File: src/rtl/logic_unit_pipe.sv
// Registered WIDTH-bit universal logic unit: eight bitwise ops, optional accumulator
// feedback for operand B, single valid/ready register slice and accepted-op counter.
module logic_unit_pipe #(
  parameter int WIDTH = 8,
  parameter int CNT_W = 16
) (
  input  logic             clk,
  input  logic             rst_n,
  input  logic             in_valid,
  output logic             in_ready,
  input  logic [WIDTH-1:0] a,
  input  logic [WIDTH-1:0] b,
  input  logic [2:0]       sel,
  input  logic             use_acc,
  input  logic             acc_clr,
  output logic             out_valid,
  input  logic             out_ready,
  output logic [WIDTH-1:0] out,
  output logic             out_zero,
  output logic             out_parity,
  output logic [WIDTH-1:0] acc,
  output logic [CNT_W-1:0] op_count
);

  logic [WIDTH-1:0] b_eff;
  logic [WIDTH-1:0] result;
  logic             accept;

  assign in_ready = !out_valid || out_ready;
  assign accept   = in_valid && in_ready;
  assign b_eff    = use_acc ? acc : b;

  // Codes 6 and 7 are both NAND so the 1-bit selector's encoding carries over.
  always_comb begin
    result = '0;
    case (sel)
      3'd0:    result = ~a;
      3'd1:    result = ~(a | b_eff);
      3'd2:    result = a & b_eff;
      3'd3:    result = a | b_eff;
      3'd4:    result = a ^ b_eff;
      3'd5:    result = ~(a ^ b_eff);
      default: result = ~(a & b_eff);
    endcase
  end

  always_ff @(posedge clk or negedge rst_n) begin
    if (!rst_n) begin
      out_valid  <= 1'b0;
      out        <= '0;
      out_zero   <= 1'b0;
      out_parity <= 1'b0;
      op_count   <= '0;
    end else if (accept) begin
      out_valid  <= 1'b1;
      out        <= result;
      out_zero   <= ~|result;
      out_parity <= ^result;
      op_count   <= op_count + CNT_W'(1);
    end else if (out_ready) begin
      out_valid  <= 1'b0;
    end
  end

  // Clear wins over the accept update; the op itself still saw the old acc.
  always_ff @(posedge clk or negedge rst_n) begin
    if (!rst_n)
      acc <= '0;
    else if (acc_clr)
      acc <= '0;
    else if (accept)
      acc <= result;
  end

endmodule

File: config.mk
export PLATFORM = asap7
export DESIGN_NAME = logic_unit_pipe
export DESIGN_NICKNAME = d
export VERILOG_FILES = /design/src/rtl/logic_unit_pipe.sv
export SDC_FILE = /design/constraint.sdc
export NUM_CORES = 1
export LEC_CHECK = 0
export ABC_AREA = 1
export BUFFER_PORTS_ARGS = -buffer_cell BUFx2_ASAP7_75t_R
export CAP_MARGIN = 10
export CORE_UTILIZATION = 45
export CORNER = BC
export DETAILED_ROUTE_END_ITERATION = 8
export PLACE_DENSITY = 0.68
export SLEW_MARGIN = 20
export SYNTH_ARGS = -nofsm -noshare
export SYNTH_HDL_FRONTEND = slang
export SYNTH_SLANG_ARGS = --single-unit
File: constraint.sdc
# times in ps, capacitances in fF
create_clock -name clk -period 590 [get_ports clk]
set_input_delay 29.5 -clock clk [delete_from_list [all_inputs] [get_ports clk]]
set_output_delay 29.5 -clock clk [all_outputs]
set_load 5 [all_outputs]
# [Yosys cells after proc, flatten, opt, wreduce, memory -nomap -nowiden]
# Index checks and enable logic that the tools add are counted.
[totals] register_bits=35 out_inout_bits=36 elab_cells=34
[classes] n_addsub=1 n_eq_ne=5 mux=6 n_bitwise=7 n_reduce_logical=9
[op_table] cell="one-hot mux 8 bit (6 select lines)" n=1
[op_table] cell="inverter 8 bit" n=4
[op_table] cell="2-to-1 mux 8 bit" n=3
[op_table] cell="adder 16 x 1 -> 16 bit (second input constant)" n=1
[op_table] cell="bitwise AND 8 bit" n=1
[op_table] cell="bitwise OR 8 bit" n=1
[op_table] cell="OR reduction 8 bit" n=1
[op_table] cell="XOR reduction 8 bit" n=1
[op_table] cell="XOR 8 bit" n=1
[op_table] cell="equality test 3 x 2 -> 1 bit (second input constant)" n=2
[op_table] cell="equality test 3 bit (second input constant)" n=2
[op_table] cell="nonzero test 2 bit" n=2
[op_table] cell="equality test 3 x 1 -> 1 bit (second input constant)" n=1
[op_table] cell="logical NOT 3 bit" n=1
[op_table] cell="logical NOT 1 bit" n=2
[op_table] cell="2-to-1 mux 1 bit" n=2
[op_table] cell="logical AND 1 bit" n=1
[op_table] cell="logical OR 1 bit" n=1

# [Depth between registers and ports, before layout]
# Gate-level depths: netlist of run 1.
[depth] word_depth=6 ltp_mapped=14 ltp_nobuf=14

# [Least setup slack after synthesis of run 1]
# OpenSTA, ideal clock, no wires.
[synth_path] path_kind="reg-to-reg" start="register out_valid" end="register op_count[12]" t_arrival_ps=244.1 required_time_ps=575.3 setup_slack_ps=331.2 path_stages_with_launch=15 n_path_buf=0 period_less_slack_ps=258.8 path_cell_list="DFFASRHQNx1 -> INVx3 -> NAND2x2 -> AND2x4 -> NAND2x2 -> NOR2x2 -> NAND2x2 -> NOR2x2 -> NAND2x2 -> NOR2x2 -> NAND2x2 -> NOR2x2 -> NAND2x1 -> NOR2x1 -> XOR2x2"
[synth_via] elab_chain_len=3
[synth_rtl] element="start: declaration" line_no="16" rtl="output logic out_valid,"
[synth_rtl] element="start signal: assignment" line_no="49" rtl="out_valid <= 1'b0;"
[synth_rtl] element="start signal: assignment" line_no="55" rtl="out_valid <= 1'b1;"
[synth_rtl] element="start signal: assignment" line_no="61" rtl="out_valid <= 1'b0;"
[synth_rtl] element="logical NOT 1 bit" line_no="29" rtl="assign in_ready = !out_valid || out_ready;"
[synth_rtl] element="logical OR 1 bit" line_no="29"
[synth_rtl] element="named net in_ready" line_no="10" rtl="output logic in_ready,"
[synth_rtl] element="logical AND 1 bit" line_no="30" rtl="assign accept = in_valid && in_ready;"
[synth_rtl] element="end signal: assignment" line_no="59" rtl="op_count <= op_count + CNT_W'(1);"
[synth_rtl] element="end: declaration" line_no="22" rtl="output logic [CNT_W-1:0] op_count"
# The timed path passes the listed nets, and every way through them passes these cells.
# A chain may end at the register's enable or synchronous reset.

# [Worst setup path after layout of run 1]
[layout_path] start="register out_valid" end="register op_count[12]"
[layout_via] elab_chain_len=3
[layout_rtl] element="logical NOT 1 bit" line_no="29"
[layout_rtl] element="logical OR 1 bit" line_no="29"
[layout_rtl] element="logical AND 1 bit" line_no="30"
# No other way between the ends.

==> impl_metrics.py, run 1 <==
metrics = {
    "cts": {
        "postCtsHoldBufs": 0,
        "clock_sinks": 35,
        "cts_root_buffer": "BUFx2",
        "cts_tree": "done",
        "clk_latency_ps": 39,
        "cts.htree.levels": 2,
        "cts_setup_buffers": 0,
        "cts-buffers-inserted": 5,
        "cts_resized": 0,
        "path_clk_slew_ps": 27,
        "clock_path_buffers": 2,
    },
    "detailed_routing": {
        "vias_per_cell": 5.99,
        "m4_wirelength_microns": 56,
        "antenna_left": 0,
        "wl_m2_microns": 348,
        "drc": 0,
        "initialDrtViolationCount": 48,
        "via_count": 3171,
        "wirelength_microns": 871,
        "first_pass_iters": 4,
        "wl_m3_microns": 430,
        "wl_per_cell_microns": 1.65,
    },
    "timing": {
        "max_slew_margin": 0.605,
        "layout_setup_ws_ps": 306,
        "post-route-min-period_ps": 284,
        "skew_ps": 3.24,
        "setup-tns-final_ps": 0,
        "min_period_over_period": 0.481,
        "rsz0062_at_grt": "false",
        "setup_viol": 0,
        "drv_slew": 0,
        "max_freq_mhz": 3520,
        "hold_ws_ps": 2.76,
        "hold_viol": 0,
        "worst_slew_pin_slew_ps": 126,
    },
    "floorplan": {
        "coreArea_sq_um": 101,
        "start_util": 0.462,
        "rows": 37,
        "pin_count": 61,
        "fp.dieW_microns": 12.2,
        "dieArea_sq_um": 148,
        "die_y_microns": 12.2,
    },
    "critical_path": {
        "cp-end-kind": "flip-flop",
        "reg2reg_from": "out_valid$_DFFE_PN0P_",
        "critPathLaunchType": "flip-flop",
        "crit_path_frequent_cell": "NAND2x2",
        "critPathSlowestCell": "DFFASRHQNx1",
        "crit_family": "simple AND/OR/NAND/NOR gates",
        "worstPathRequired_ps": 617,
        "cp_max_fo": 27,
        "crit_chain": "INVx3 > NAND2x2 > AND2x4 > NAND2x2 > NOR2x2 > NAND2x2 > NOR2x2 > NAND2x2 > NOR2x2 > NAND2x2 > NOR2x2 > NAND2x1 > NOR2x1 > XOR2x2",
        "critPathLaunch": "out_valid$_DFFE_PN0P_",
        "path_class": "flip-flop to flip-flop",
        "path_buf_inv": 1,
        "cp_num_cells": 14,
        "slowest_delay_ps": 48,
        "reg2reg_depth": 14,
        "crit_arrival_ps": 311,
    },
    "placed_design": {
        "hpwl_microns": 708,
        "gp_congestion": 0.569,
        "numPortBuffers": 60,
        "pre_cts_slack_ps": 299,
        "placedCellCount": 520,
    },
    "power_and_ir_drop": {
        "p_seq_frac": 0.326,
        "sw_frac_of_total": 0.464,
        "intPower_uw": 190,
        "ir_worst_vdd_mv": 1.74,
        "leakage_nw": 28.3,
        "finalPower_uw": 354,
        "power_density_nw_per_um2": 6610,
        "comb_power_share": 0.539,
        "p_sw_uw": 164,
        "pwr-share-clk": 0.135,
    },
    "global_routing": {
        "grt_pass1_vias": 3114,
        "grt_overflow": 0,
        "grt_first_pass_wirelength_mm": 1.43,
        "grt_usage": 0.0736,
        "grt_max_degree": 36,
    },
    "synthesis": {
        "synth_commonest_cells": "INVx1, NOR2x1, OAI21x1",
        "synth_top_flop_cell": "DFFASRHQNx1",
        "synth_async_sr_flop_share": 1.00,
        "synth_seq_cells": 35,
        "synth.yosys.seq_area_share": 0.285,
        "yosysTopAreaCell": "DFFASRHQNx1",
        "synth_top_area_share": 0.285,
        "syn_area_sq_um": 46.6,
        "syn_area_per_cell_sq_um": 0.128,
        "postSynthCellCount": 364,
        "netlist_top_cells_area": "DFFASRHQNx1, OAI21x1, NOR2x1, NAND3x1, XOR2x2",
        "ys_types": 33,
        "yosysWarnings": 1,
        "synth_most_common_cell": "INVx1",
    },
    "layout": {
        "fillers": 583,
        "register_area_sq_um": 13.3,
        "multiInputGateArea_sq_um": 28.5,
        "final_cell_count_no_fill": 529,
        "areaGrowthSynthToFinish_pct": 15.1,
        "nets": 479,
        "diodes": 0,
        "post_route_cells_drive_above_1_share": 0.288,
    },
    "outcome": {
        "outcome": "finished, final reports clean",
    },
    "hold_path": {
        "hp-class": "primary input to async pin",
    },
    "run": {
        "cap_viol_max_count": 0,
    },
}
-- power by group through the flow --
stage / Combinational, mW / Clock [mW] / Sequential [mW]
final: 0.191 / 0.0478 / 0.115
after global routing: 0.199 / 0.0517 / 0.117
after CTS: 0.192 / 0.0494 / 0.116
after detailed placement: 0.192 / 0 / 0.118
after global placement: 0.191 / 0 / 0.118
after floorplan: 0.157 / 0 / 0.116
-- placed cells by master (no fill, tap or decap) --
cell type     n
AND2x2       13
AO21x1       14
XOR2x1        1
NOR2x1       42
OR4x1         2
AND3x1        6
NAND3x1      20
OA21x2        2
TIEHIx1      35
AND4x1        1
INVx2         4
INVx6         1
INVx3         3
AOI21x1      26
XOR2x2       19
NOR2x2        8
NAND2x1      34
NOR3x1        4
INVx4         1
AND2x4        1
OAI21x1      40
AOI22x1       2
DFFASRHQNx1  35
OAI22x1       1
OR2x2         2
OR3x1         2
BUFx2        66
AND5x1        1
INVx8         1
NAND2x2      10
INVx1        58
-- stage by stage --
step | area, sq um | util
after floorplan | 48.1 | -
after global placement | 52.9 | 0.525
after detailed placement | 52.9 | 0.525
after CTS | 53.5 | 0.531
after global routing | 53.6 | 0.531
final | 53.6 | 0.531
-- worst reg2reg max path: cells and delay by family (launching register included) --
kind,cells,stage delay [ps]
xor+xnor,1,25
buf+inv,1,11
flops,1,48
simple gates,12,188
-- worst paths after layout --
check,endpoint,slack [ps]
max,op_count[12]$_DFFE_PN0P_,306
min,out[1]$_DFFE_PN0P_,3
max reg2reg,op_count[12]$_DFFE_PN0P_,306
min reg2reg,out[2]$_DFFE_PN0P_,38
max in group asynchronous,acc[3]$_DFFE_PN0P_,558
min in group clk,out_valid$_DFFE_PN0P_,6
-- metal layers --
metal,vias to the layer above,share of wire,GRT usage
M1,1285,-,-
M2,1714,0.40,0.163
M3,128,0.49,0.150
M4,44,0.064,0.0206
M5,0,0.040,0.0252
M6,0,0,0
M7,-,0,0
-- cell type report --
type / count / area share
Inverter: 65 / 0.0579
Sequential cell: 35 / 0.248
Clock inverter: 3 / 0.00435
Tie cell: 35 / 0.0286
Tap cell: 74 / 0.0403
Multi-Input combinational cell: 251 / 0.532
Timing Repair Buffer: 61 / 0.0830
Clock buffer: 5 / 0.00680
-- registers in the layout (all words and copies together) (netlist names) --
register and count:
op_count 16, out_valid 1, out_zero 1, out_parity 1, out 8, acc 8
-- kinds of logic after synthesis --
| family | count (synthesis) | synth area share |
|---|---|---|
| AOI/OAI and AO/OA | 85 | 0.205 |
| xor gates and xnor gates | 20 | 0.0692 |
| buffers and inverters | 77 | 0.103 |
| DFF | 35 | 0.285 |
| other | 1 | 0.000939 |
| and+or+nand+nor | 146 | 0.337 |
Power figures use the tool's default switching activity.
==> run 2, diff against run 1 <==
Settings changed: ABC_AREA 1 to 0, PLACE_DENSITY 0.68 to 0.71.
Clock period 590 ps to 235 ps, I/O delays scaled along.
==> run 2 against run 1 <==
  * The run now ends with negative hold slack, negative setup slack unresolved
  * Synthesized cell count down 16%
  * Flip-flop and latch count stayed put
  * Via count decreased by 2.5%
  * Routed wire length shrank 13%
  * Worst setup slack worse by 330 ps
  * Non-clock buffer count grew 43
  * Maximum frequency increased by 11%
  * Sequential power up 150%
  * First-iteration DRC count increased by 15%
==> impl_metrics.py, run 2 <==
metrics = {
    "detailed_routing": {
        "antenna_left": 0,
        "wl_m2_microns": 277,
        "initialDrtViolationCount": 55,
        "wl_per_cell_microns": 1.48,
        "m4_wirelength_microns": 76,
        "vias_per_cell": 6.09,
        "first_pass_iters": 2,
        "wirelength_microns": 754,
        "drc": 0,
        "wl_m3_microns": 372,
        "via_count": 3093,
    },
    "critical_path": {
        "crit_path_frequent_cell": "OR3x1",
        "slowest_delay_ps": 48,
        "cp_num_cells": 10,
        "critPathLaunchType": "flip-flop",
        "cp-end-kind": "flip-flop",
        "path_buf_inv": 1,
        "crit_family": "simple AND/OR/NAND/NOR gates",
        "reg2reg_from": "out_valid$_DFFE_PN0P_",
        "reg2reg_depth": 10,
        "path_class": "flip-flop to flip-flop",
        "cp_max_fo": 3,
        "rr_endpoint": "op_count[14]$_DFFE_PN0P_",
        "worstPathRequired_ps": 261,
        "rrSetupSlack_ps": -21,
        "crit_chain": "OAI21x1 > OR5x1 > OR3x1 > OR3x1 > OR3x1 > OR2x2 > OR3x1 > BUFx3 > OAI21x1 > AND2x2",
        "critPathSlowestCell": "DFFASRHQNx1",
        "crit_arrival_ps": 282,
    },
    "floorplan": {
        "dieArea_sq_um": 124,
        "pin_count": 61,
        "die_y_microns": 11.2,
        "fp.dieW_microns": 11.2,
        "coreArea_sq_um": 81.3,
        "rows": 33,
        "start_util": 0.464,
    },
    "layout": {
        "multiInputGateArea_sq_um": 21.7,
        "layout_commonest_cell": "BUFx2",
        "areaGrowthSynthToFinish_pct": 33.1,
        "post_route_cells_drive_above_1_share": 0.412,
        "fillers": 488,
        "diodes": 0,
        "largest_register": "op_count",
        "final_cell_mix": "BUFx2, INVx1, DFFASRHQNx1, TIEHIx1, BUFx3",
        "nets": 466,
        "largest_reg_flops": 16,
        "final_design_area_no_fill_sq_um": 50.2,
        "register_area_sq_um": 13.3,
        "top_regs": "op_count (16), acc (8), out (8)",
    },
    "placed_design": {
        "pre_cts_slack_ps": -21.3,
        "hpwl_microns": 616,
        "dpl_cell_area_sq_um": 48.1,
        "numPortBuffers": 60,
        "gp_congestion": 0.521,
    },
    "cts": {
        "cts.htree.levels": 2,
        "cts_tree": "done",
        "cts-buffers-inserted": 5,
        "path_clk_slew_ps": 22,
        "clk_latency_ps": 38,
        "cts_resized": 0,
        "clock_sinks": 35,
        "cts_root_buffer": "BUFx2",
        "clock_path_buffers": 2,
    },
    "timing": {
        "min_period_over_period": 1.09,
        "max_slew_margin": 0.606,
        "max_freq_mhz": 3910,
        "hold_viol": 2,
        "worst_slew_pin_slew_ps": 126,
        "hold_ws_ps": -4.15,
        "layout_setup_ws_ps": -21.1,
        "post-route-min-period_ps": 256,
        "drv_slew": 0,
        "setup-tns-final_ps": -62.6,
        "rsz0062_at_grt": "true",
        "skew_ps": 3.09,
        "setup_viol": 5,
    },
    "synthesis": {
        "synth_top_flop_cell": "DFFASRHQNx1",
        "synth.yosys.seq_area_share": 0.352,
        "postSynthCellCount": 306,
        "synth_seq_cells": 35,
        "synth_commonest_cells": "INVx1, DFFASRHQNx1, AND2x2, NAND2x1",
        "syn_area_per_cell_sq_um": 0.123,
        "netlist_top_cells_area": "DFFASRHQNx1, XNOR2x2, AND2x2, NAND2x1, INVx1",
        "synth_top_area_share": 0.352,
        "yosysTopAreaCell": "DFFASRHQNx1",
        "synth_async_sr_flop_share": 1.00,
        "yosysWarnings": 1,
        "synth_most_common_cell": "INVx1",
        "syn_area_sq_um": 37.7,
        "ys_types": 25,
    },
    "power_and_ir_drop": {
        "power_density_nw_per_um2": 18500,
        "finalPower_uw": 931,
        "ir_worst_vdd_mv": 6.90,
        "leakage_nw": 30.3,
    },
    "global_routing": {
        "grt_max_degree": 36,
        "grt_overflow": 0,
        "grt_pass1_vias": 2959,
        "grt_usage": 0.0774,
        "grt_first_pass_wirelength_mm": 1.27,
    },
    "outcome": {
        "outcome": "complete, but fails checks",
        "violations": "negative hold slack, negative setup slack",
    },
    "run": {
        "cap_viol_max_count": 0,
    },
    "hold_path": {
        "hp-class": "primary input to async pin",
    },
}
## run 2: report_power, final
group          internal [mW]  total [mW]  switching (mW)
clock                  0.115       0.189          0.0748
combinational          0.222       0.457           0.235
sequential             0.251       0.284          0.0336
total                  0.587       0.931           0.343
## run 2: cells by family after synthesis
family / Yosys count / share of synthesized area
flops: 35 / 0.352
simple gates: 138 / 0.336
xor+xnor: 18 / 0.0769
compound gates: 53 / 0.155
buf+inv: 61 / 0.0785
other cells: 1 / 0.00116
## run 2: timing repair
action	CTS	global route
endpoints found under the hold margin	39	0
setup endpoints to repair	4	6
pin swaps	5	8
hold buffers	6	0
setup buffers	5	2
## run 2: how the worst max path moves through the flow
stage                                      from  slack (ps)                  endpoint
after detailed placement  out_valid$_DFFE_PN0P_         -21  op_count[15]$_DFFE_PN0P_
after floorplan           out_valid$_DFFE_PN0P_         -47  op_count[15]$_DFFE_PN0P_
final                     out_valid$_DFFE_PN0P_         -21  op_count[14]$_DFFE_PN0P_
after global placement    out_valid$_DFFE_PN0P_         -17  op_count[15]$_DFFE_PN0P_
after CTS                 out_valid$_DFFE_PN0P_         -20  op_count[14]$_DFFE_PN0P_
after global routing      out_valid$_DFFE_PN0P_         -30  op_count[14]$_DFFE_PN0P_
## run 2: layout make-up
| type | count | area share |
|---|---|---|
| clock buffers | 8 | 0.0212 |
| inverters | 51 | 0.0456 |
| multi-input cells | 209 | 0.432 |
| flip-flops and latches | 35 | 0.264 |
| well taps | 66 | 0.0383 |
| tie cells | 35 | 0.0305 |
| repair buffers | 104 | 0.168 |
## run 2: through the flow
| stage | utilization | instances | hold slack [ps] |
|---|---|---|---|
| 2_1_floorplan | - | 340 | -5.15 |
| 3_3_place_gp | 0.591 | 487 | 25.7 |
| 3_5_place_dp | 0.591 | 487 | 25.9 |
| 4_1_cts | 0.615 | 506 | 3.21 |
| 5_1_grt | 0.617 | 508 | 2.28 |
| 6_report | 0.617 | 508 | -4.15 |
## run 2: worst reg2reg max path, stage by stage, from the launching register on
cell and delay (ps):
DFFASRHQNx1 48, OAI21x1 10, OR5x1 33, OR3x1 24
OR3x1 24, OR3x1 23, OR2x2 19, OR3x1 24
BUFx3 17, OAI21x1 8, AND2x2 15
## run 2: routing by layer
metal | part of all wire | track usage
M4 | 0.10 | 0.0209
M6 | 0 | 0
M7 | 0 | 0
M5 | 0.037 | 0.0258
M3 | 0.49 | 0.166
M2 | 0.37 | 0.162
==> run 3, diff against run 2 <==
--- a/config.mk
+++ b/config.mk
@@ -13,4 +13,5 @@
 export DETAILED_ROUTE_END_ITERATION = 8
 export PLACE_DENSITY = 0.71
+export REMOVE_ABC_BUFFERS = 1
 export SLEW_MARGIN = 20
 export SYNTH_ARGS = -nofsm -noshare
==> constraint.sdc (replaced) <==
# times in ps, capacitances in fF
create_clock -name clk -period 235 [get_ports clk]
set_input_delay 11.75 -clock clk [delete_from_list [all_inputs] [get_ports clk]]
set_output_delay 11.75 -clock clk [all_outputs]
set_load 2 [all_outputs]
==> run 3 against run 2 <==
  * The run ends with negative setup slack unresolved
  * Cell count up 0.59%
  * Clock-buffer cell count stayed put
  * Core utilization is 0.14 points lower
  * Highest routed layer unchanged
==> impl_metrics.py, run 3 (synthesis results as in run 2) <==
metrics = {
    "power_and_ir_drop": {
        "p_sw_uw": 285,
        "intPower_uw": 545,
        "leakage_nw": 30.0,
        "power_density_nw_per_um2": 16600,
        "comb_power_share": 0.489,
        "pwr-share-clk": 0.172,
        "sw_frac_of_total": 0.343,
        "ir_worst_vdd_mv": 4.45,
        "finalPower_uw": 830,
        "p_seq_frac": 0.340,
    },
    "cts": {
        "path_clk_slew_ps": 21,
        "cts.htree.levels": 2,
        "cts-buffers-inserted": 5,
        "cts_tree": "done",
        "clock_path_buffers": 2,
        "clk_latency_ps": 37,
        "clock_sinks": 35,
        "cts_root_buffer": "BUFx2",
    },
    "timing": {
        "layout_setup_ws_ps": -20.6,
        "hold_viol": 0,
        "setup-tns-final_ps": -56.3,
        "max_freq_mhz": 3910,
        "rsz0062_at_grt": "true",
        "worst_slew_pin_slew_ps": 113,
        "setup_viol": 3,
        "drv_slew": 0,
        "max_slew_margin": 0.648,
        "min_period_over_period": 1.09,
        "post-route-min-period_ps": 256,
        "skew_ps": 2.44,
        "hold_ws_ps": 3.12,
    },
    "floorplan": {
        "pin_count": 61,
        "rows": 33,
        "fp.dieW_microns": 11.2,
        "die_y_microns": 11.2,
        "dieArea_sq_um": 124,
        "start_util": 0.464,
        "coreArea_sq_um": 81.3,
    },
    "layout": {
        "areaGrowthSynthToFinish_pct": 32.7,
        "final_cell_mix": "BUFx2, INVx1, BUFx3",
        "diodes": 0,
        "nets": 469,
        "fillers": 488,
        "post_route_cells_drive_above_1_share": 0.413,
        "final_cell_count_no_fill": 511,
        "layout_commonest_cell": "BUFx2",
        "largest_reg_flops": 16,
        "top_regs": "op_count (16), acc (8), out (8)",
        "largest_register": "op_count",
    },
    "critical_path": {
        "reg2reg_depth": 10,
        "crit_arrival_ps": 281,
        "critPathLaunchType": "flip-flop",
        "rrSetupSlack_ps": -21,
        "worstPathRequired_ps": 260,
        "cp_max_fo": 4,
        "cp-end-kind": "flip-flop",
        "path_class": "flip-flop to flip-flop",
    },
    "outcome": {
        "violations": "negative setup slack",
        "outcome": "complete, but fails checks",
    },
    "run": {
        "cap_viol_max_count": 0,
    },
    "placed_design": {
        "pre_cts_slack_ps": -31.2,
        "numPortBuffers": 60,
        "placedCellCount": 494,
        "hpwl_microns": 615,
        "gp_congestion": 0.515,
    },
    "detailed_routing": {
        "antenna_left": 0,
        "wl_per_cell_microns": 1.48,
        "drc": 0,
        "vias_per_cell": 6.20,
        "via_count": 3169,
        "wirelength_microns": 755,
        "first_pass_iters": 2,
        "initialDrtViolationCount": 59,
    },
    "global_routing": {
        "grt_max_degree": 36,
        "grt_overflow": 0,
        "grt_first_pass_wirelength_mm": 1.29,
        "grt_usage": 0.0775,
        "grt_pass1_vias": 3032,
    },
    "hold_path": {
        "hp-class": "primary input to async pin",
    },
}
## run 3: cell count changes in the layout (fill, tap and decap cells not counted)
| cell | previous run | this run |
|---|---|---|
| BUFx12 | 3 | 0 |
| BUFx8 | 0 | 2 |
| BUFx3 | 33 | 38 |
| NAND2x2 | 1 | 0 |
| BUFx6f | 5 | 4 |
| NAND2x1 | 27 | 28 |
## run 3: final timing paths
kind / startpoint / to
max in group asynchronous: rst_n / op_count[11]$_DFFE_PN0P_
setup reg to reg: out_valid$_DFFE_PN0P_ / op_count[14]$_DFFE_PN0P_
setup / recovery: out_valid$_DFFE_PN0P_ / op_count[14]$_DFFE_PN0P_
hold reg to reg: out[5]$_DFFE_PN0P_ / out[5]$_DFFE_PN0P_
hold / removal: rst_n / op_count[3]$_DFFE_PN0P_
min in group clk: acc_clr / acc[7]$_DFFE_PN0P_
## run 3: power by group through the flow
stage	clock (mW)	sequential (mW)	combinational, mW
after floorplan	0	0.289	0.262
after global placement	0	0.287	0.399
after detailed placement	0	0.288	0.402
after CTS	0.144	0.282	0.408
after global routing	0.150	0.285	0.425
final	0.142	0.282	0.405
## run 3: timing repair
item | CTS | global route
pin swaps | 16 | 2
resized for setup | 7 | 0
endpoints found under the setup margin | 6 | 5
setup buffers | 2 | 2
hold endpoints to repair | 39 | 0
hold buffers | 5 | 0
## run 3: critical path, stage by stage (launching register included)
cell and delay, ps:
DFFASRHQNx1 47, OAI21x1 10, OR5x1 31, OR3x1 24, OR3x1 23, OR3x1 23
OR2x2 18, OR3x1 26, BUFx3 16, OAI21x1 8, AND2x2 16
## run 3: final cells by class
cell class | instances | area, sq um | share of cell area
sequential | 35 | 13.3 | 0.265
inverter | 51 | 2.29 | 0.0457
tap | 66 | 1.92 | 0.0384
timing repair buffer | 107 | 8.65 | 0.173
tie | 35 | 1.53 | 0.0306
multi-input combinational | 209 | 21.6 | 0.432
clock buffer | 8 | 0.787 | 0.0157
## run 3: layer usage
metal	vias up	track usage	wire [microns]
M1	1270	-	-
M2	1701	0.171	281
M3	170	0.162	376
M4	28	0.0238	76
M5	0	0.0193	20
M6	0	0	0
M7	-	0	0
## run 3: through the flow
step / utilization / area (sq um)
finish: 0.616 / 50.1
global route: 0.616 / 50.1
CTS: 0.614 / 49.9
detailed placement: 0.594 / 48.3
global placement: 0.594 / 48.3
floorplan: - / 38.5
